--- src/rtl/scan_sel_gen.sv ---
// scan_sel_gen - scan controller for a 4:1 display multiplexer.
//
// Steps the mux selects {clky,clkz} through w, x, y, z, one slot of DIV
// clock cycles each. The matching active-low digit enable is held off for the
// first BLANK cycles of every slot, so no digit is driven while the select
// settles. A one-cycle tick marks the first cycle of each new slot.
//
// Ports:
//   clk        in   system clock, rising edge
//   rst_n      in   asynchronous active-low reset
//   en         in   scan enable; 0 freezes the scan and blanks the display
//   digit_mask in   [3:0] digits taking part in the scan (SCAN_MASK_EN only)
//   clky       out  mux select MSB (phase[1])
//   clkz       out  mux select LSB (phase[0])
//   an         out  [3:0] digit enables, active low, bit i = digit i
//   tick       out  one-cycle pulse at each slot boundary
//
// Optional feature macro: SCAN_MASK_EN (adds digit_mask and skips digits
// whose mask bit is clear).
//
// Enable decode states:
//   state | meaning
//   BLANK | en_q low or cnt < BLANK; all enables off
//   ON    | en_q high and cnt >= BLANK; only digit 'phase' enabled
//
// Every output is decoded from flops; there is no input-to-output path.

module scan_sel_gen #(
  parameter int DIV   = 50000,
  parameter int BLANK = 4,
  parameter int CW    = 16
) (
  input  logic       clk,
  input  logic       rst_n,
  input  logic       en,
`ifdef SCAN_MASK_EN
  input  logic [3:0] digit_mask,
`endif
  output logic       clky,
  output logic       clkz,
  output logic [3:0] an,
  output logic       tick
);

  localparam logic [CW-1:0] LAST_C  = CW'(DIV - 1);
  localparam logic [CW-1:0] BLANK_C = CW'(BLANK);

  logic [CW-1:0] r_cnt;
  logic [1:0]    r_phase;
  logic          r_en_q;
  logic          r_tick;
`ifdef SCAN_MASK_EN
  logic [3:0]    r_mask;
  logic          w_found;
`endif

  logic [1:0]    w_next_phase;
  logic          w_in_blank;
  logic          w_wrap;

  assign w_wrap = (r_cnt == LAST_C);

  // With BLANK=0 the blanking window does not exist; a generate keeps the
  // always-false unsigned compare out of the netlist.
  generate
    if (BLANK == 0) begin : g_no_blank
      assign w_in_blank = 1'b0;
    end else begin : g_blank
      assign w_in_blank = (r_cnt < BLANK_C);
    end
  endgenerate

`ifdef SCAN_MASK_EN
  // Search phase+1 .. phase+4 for the first digit in the mask; the fourth
  // candidate is the current digit itself. An empty mask holds the phase.
  always_comb begin
    w_next_phase = r_phase;
    w_found      = 1'b0;
    for (int i = 1; i <= 4; i++) begin
      if (!w_found && digit_mask[r_phase + 2'(i)]) begin
        w_next_phase = r_phase + 2'(i);
        w_found      = 1'b1;
      end
    end
  end
`else
  always_comb begin
    w_next_phase = r_phase + 2'd1;
  end
`endif

  always_ff @(posedge clk or negedge rst_n) begin
    if (!rst_n) begin
      r_cnt   <= '0;
      r_phase <= 2'd0;
      r_en_q  <= 1'b0;
      r_tick  <= 1'b0;
`ifdef SCAN_MASK_EN
      r_mask  <= 4'hF;
`endif
    end else begin
      r_en_q <= en;
      r_tick <= 1'b0;
      // en low wins over a pending wrap: cnt parks at DIV-1 and the wrap
      // happens on the next enabled cycle.
      if (en) begin
        if (w_wrap) begin
          r_cnt   <= '0;
          r_phase <= w_next_phase;
          r_tick  <= 1'b1;
`ifdef SCAN_MASK_EN
          r_mask  <= digit_mask;
`endif
        end else begin
          r_cnt <= r_cnt + CW'(1);
        end
      end
    end
  end

  assign clky = r_phase[1];
  assign clkz = r_phase[0];
  assign tick = r_tick;

  always_comb begin
    an = 4'b1111;
`ifdef SCAN_MASK_EN
    // Mask is sampled at the wrap, so a digit dropped from the mask (or an
    // empty mask) blanks from the slot boundary on, never mid-slot.
    if (r_en_q && !w_in_blank && r_mask[r_phase]) begin
      an = ~(4'b0001 << r_phase);
    end
`else
    if (r_en_q && !w_in_blank) begin
      an = ~(4'b0001 << r_phase);
    end
`endif
  end

endmodule

--- config.mk ---
export PLATFORM = ihp-sg13g2
export DESIGN_NAME = scan_sel_gen
export DESIGN_NICKNAME = d
export VERILOG_FILES = /design/src/rtl/scan_sel_gen.sv
export SDC_FILE = /design/constraint.sdc
export NUM_CORES = 1
export LEC_CHECK = 0
export BUFFER_PORTS_ARGS = -buffer_cell sg13g2_buf_2
export CORE_AREA = 18 18 81 84
export DETAILED_ROUTE_END_ITERATION = 10
export DIE_AREA = 0 0 99 102
export GPL_TIMING_DRIVEN = 0
export PLACE_DENSITY = 0.62
export SLEW_MARGIN = 20
export SYNTH_ARGS = -nofsm -noshare
export SYNTH_HDL_FRONTEND = slang
export SYNTH_SLANG_ARGS = --single-unit
export TNS_END_PERCENT = 5
--- constraint.sdc ---
create_clock -name clk -period 2.5 [get_ports clk]
set_input_delay 0.5 -clock clk [delete_from_list [all_inputs] [get_ports clk]]
set_output_delay 0.5 -clock clk [all_outputs]
set_load 0.01 [all_outputs]
### After elaboration in Yosys (flattened, before gate mapping)

Cells that the tools add are included.

* output and inout bits: 7
* register bits after elaboration: 20
* word-level logic and storage cells: 17
* input bits: 3

* reductions and logical operators: 3
* shift-type cells: 1
* order comparisons: 1
* muxes and demuxes: 4
* add/sub/neg operators: 2
* bitwise gates (word level): 1
* equality and inequality tests: 1

Operator list (count)
* 16-bit by 1-bit adder with 16-bit output (second input constant): 1
* 16-bit equality test (second input constant): 1
* 16-bit by 3-bit < comparator with 1-bit output (second input constant): 1
* 16-bit two-way mux: 1
* 4-bit two-way mux: 1
* 4-bit NOT: 1
* 1-bit by 2-bit << shifter with 4-bit output (first input constant): 1
* 2-bit by 1-bit adder with 2-bit output (second input constant): 1
* 1-bit two-way mux: 2
* 2-bit AND reduction: 1
* 1-bit logical AND: 1
* 1-bit zero test: 1

### Longest topological paths before layout

* depth after elaboration: 4
* depth in mapped cells: 5
* gate-level depth less buffers: 4

### Worst setup path before layout

OpenSTA, ideal clock, no wires.

* path kind: input to register
* start point: input port en
* end point: register r_cnt[13]
* path buffers: 1
* required time: 2.377 ns
* setup time: 0.123 ns
* path slack: 1.288 ns
* cell stages on the path: 5
* arrival: 1.088 ns
* cells stage by stage: nand4_1 -> buf_1 -> nor3_2 -> nand3_1 -> xnor2_1

RTL lines
* from (decl): line 35 `input logic en,`
* to (signal assigned): line 115 `r_cnt <= r_cnt + CW'(1);`
* to (decl): line 48 `logic [CW-1:0] r_cnt;`

### Worst setup path in the final report

* start point: register r_cnt[9]
* end point: output port an[2]

* cells in the longest elaborated chain, start to end: 4

RTL lines
* 16-bit by 3-bit < comparator with 1-bit output: line 69 `assign w_in_blank = (r_cnt < BLANK_C);`
* 1-bit zero test: line 134 `if (r_en_q && !w_in_blank) begin`
* 1-bit logical AND: line 134
* 4-bit two-way mux: line 134
* to (decl): line 41 `output logic [3:0] an,`

Every way passes these cells.

==> flow_summary_export.csv <==
group,metric,value,unit
outcome,outcome,"finished clean",
routing,vias_per_cell,6.30,
cts,postCtsHoldBufs,0,
sta,setup_ws,0.888,ns
worst_setup_path,cp-start-kind,"flop",
grt,groute.usage.overall,3.89,%
cts,path_clk_slew,0.07,ns
power_and_ir_drop,irDropWorstVdd,0.00255,V
final_layout,diodes,0,
final_layout,num-nets-final,106,
routing,wl_per_cell,24.8,um
power_and_ir_drop,leakagePower,144,nW
synth,synth-main-ff-cell,"dfrbpq_1",
sta,drv_fanout,0,
synth,yosysWarningCount,1,
synth,netlist_instances,84,
routing,vias,636,
floorplanning,coreArea,0.00401,mm2
cts,cts_tree,"done",
cts,cts_num_sinks,20,
sta,setup_viol,0,
worst_setup_path,critPathRequiredTime,2.00,ns
floorplanning,row_count,17,
power_and_ir_drop,p_total,0.000703,W
placed_design,place_congestion,0.464,
floorplanning,die_h,102,um
floorplanning,ioPinCount,10,
floorplanning,start_util,41.9,%
worst_setup_path,path_max_fanout,5,
cts,cts_htree_levels,2,
floorplanning,die_area,0.0101,mm2
grt,grt_pass1_vias,654,
grt,grt_pass1_wl,4020,um
routing,drtPass1Iterations,4,
cts,insertion_delay,0.20,ns
synth,synth_cell_types,17,
final_layout,drive_gt1_share,17.8,%
sta,finalHoldViolCount,0,
synth,ys_seq_area_share,58.3,%
sta,tightestPinTransition,0.391,ns
sta,rsz0062_at_grt,"no",
worst_setup_path,cp-end-kind,"output port",
synth,ys_top_cells_by_area,"dfrbpq_1 (58%), xnor2_1 (12%), nand4_1 (7.1%)",
final_layout,area_growth_syn_to_layout,8.85,%
synth,yosysMostFrequentCell,"dfrbpq_1",
worst_setup_path,criticalPathCategory,"flop to output port",
power_and_ir_drop,p_per_area,384,mW/mm2
synth,ys_ff_latch,20,
synth,yosysTopAreaCell,"dfrbpq_1",
grt,grt_max_degree,9,
grt,grt.overflow.total,0,
placed_design,place_ws,1.08,ns
placed_design,dp_hpwl,1780,um
sta,max_slew_margin,84.4,%
synth,synthTopCellsByCount,"dfrbpq_1 (20), xnor2_1 (14), nand4_1 (11)",
sta,fin_crit,1.61,ns
run,maxCapViolations,0,
hold_path,hold_path_class,"flop to flop",
floorplanning,n_tap_cell,0,
placed_design,numPortBuffers,9,
final_layout,post-route-util,45.7,%
synth,syn_avg_cell_area,20.0,um2
grt,antenna_found_initial,0,
cts,cts_root_buffer,"buf_2",
final_layout,stdcell_count,101,
routing,route.antenna.remaining_nets,0,
worst_setup_path,cp_data_arrival_time,1.11,ns
placed_design,dp.cells,96,
synth,synth_top_area_share,58.3,%
sta,clock_skew,0.0145,ns
floorplanning,die_w,99,um
synth,synth_nets,87,
sta,fmax,620,MHz
sta,slew_viol_final,0,
cts,clockBufferDepth,2,
synth,synth_area,0.00168,mm2
sta,finalSetupTns,0,ns
routing,drt_iter0_drc,53,
sta,fin_crit_sh,64.5,%
routing,wl,2500,um
cts,cts_made_buffers,5,
cts,postCtsSetupBuffers,0,
routing,drc_errors,0,
cts,ctsResizeCount,0,
-- flip-flops by register name, indices dropped and copies added (netlist names) --
register  flops
tick          1
r_cnt        16
r_phase       2
r_en_q        1
-- per-layer routing --
layer | wire length (um) | up-vias | GRT usage, %
Metal1 | - | 348 | -
Metal2 | 1450 | 284 | 10.0
Metal3 | 1020 | 4 | 5.95
Metal4 | 34 | 0 | 0
Metal5 | 0 | - | 0
-- cells by family after synthesis --
group / Yosys count / synth area share, %
flip-flops: 20 / 58.3
AO/OA/AOI/OAI: 1 / 0.539
XOR/XNOR: 17 / 14.7
AND/OR/NAND/NOR: 42 / 25.1
buffers and inverters: 4 / 1.40
-- critical path: stages, from the launching register on --
cell and delay [ns]:
dfrbpq_1 0.24, nor4_1 0.17, nand4_1 0.26, nand4_1 0.13, buf_2 0.11
-- power breakdown --
group	switching [W]	total, W	internal [W]
Sequential	0.0000407	0.000535	0.000494
Combinational	0.0000264	0.0000581	0.0000318
Clock	0.0000701	0.000110	0.0000399
Total	0.000137	0.000703	0.000566
-- final cells by class --
| class | instances | area, um2 |
|---|---|---|
| Multi-Input combinational cell | 60 | 679 |
| Fill cell | 233 | 2180 |
| Timing Repair Buffer | 12 | 103 |
| Inverter | 3 | 16.3 |
| Buffer | 1 | 7.26 |
| Clock buffer | 5 | 45.4 |
| Sequential cell | 20 | 980 |
-- path summary, 6_finish.rpt --
path	slack [ns]	startpoint	cells past startpoint	endpoint
max in group asynchronous	1.53	rst_n	3	r_cnt[13]$_DFFE_PN0P_
worst max register to register	1.31	r_cnt[3]$_DFFE_PN0P_	4	r_cnt[15]$_DFFE_PN0P_
min in group asynchronous	0.66	rst_n	2	r_phase[1]$_DFFE_PN0P_
worst min-delay path	0.32	r_cnt[5]$_DFFE_PN0P_	1	r_cnt[5]$_DFFE_PN0P_
worst max-delay path	0.89	r_cnt[9]$_DFFE_PN0P_	4	an[2]
worst min register to register	0.32	r_cnt[5]$_DFFE_PN0P_	1	r_cnt[5]$_DFFE_PN0P_
-- cells in the final DEF, fill, tap and decap left out, drive strengths merged --
| master | count |
|---|---|
| buf | 18 |
| o21ai | 1 |
| xor2 | 3 |
| nor3 | 6 |
| nand4 | 11 |
| nor2 | 7 |
| and4 | 2 |
| nand3 | 4 |
| nor4 | 4 |
| and2 | 1 |
| xnor2 | 14 |
| inv | 3 |
| dfrbpq | 20 |
| nand2 | 7 |
-- stage by stage --
stage               cell area (um2)  hold WS (ns)
floorplan                      1680         0.279
global placement               1760         0.293
detailed placement             1790         0.298
CTS                            1830         0.318
global route                   1830         0.332
finish                         1830         0.315
No activity file was read; power rests on OpenSTA's default activity.
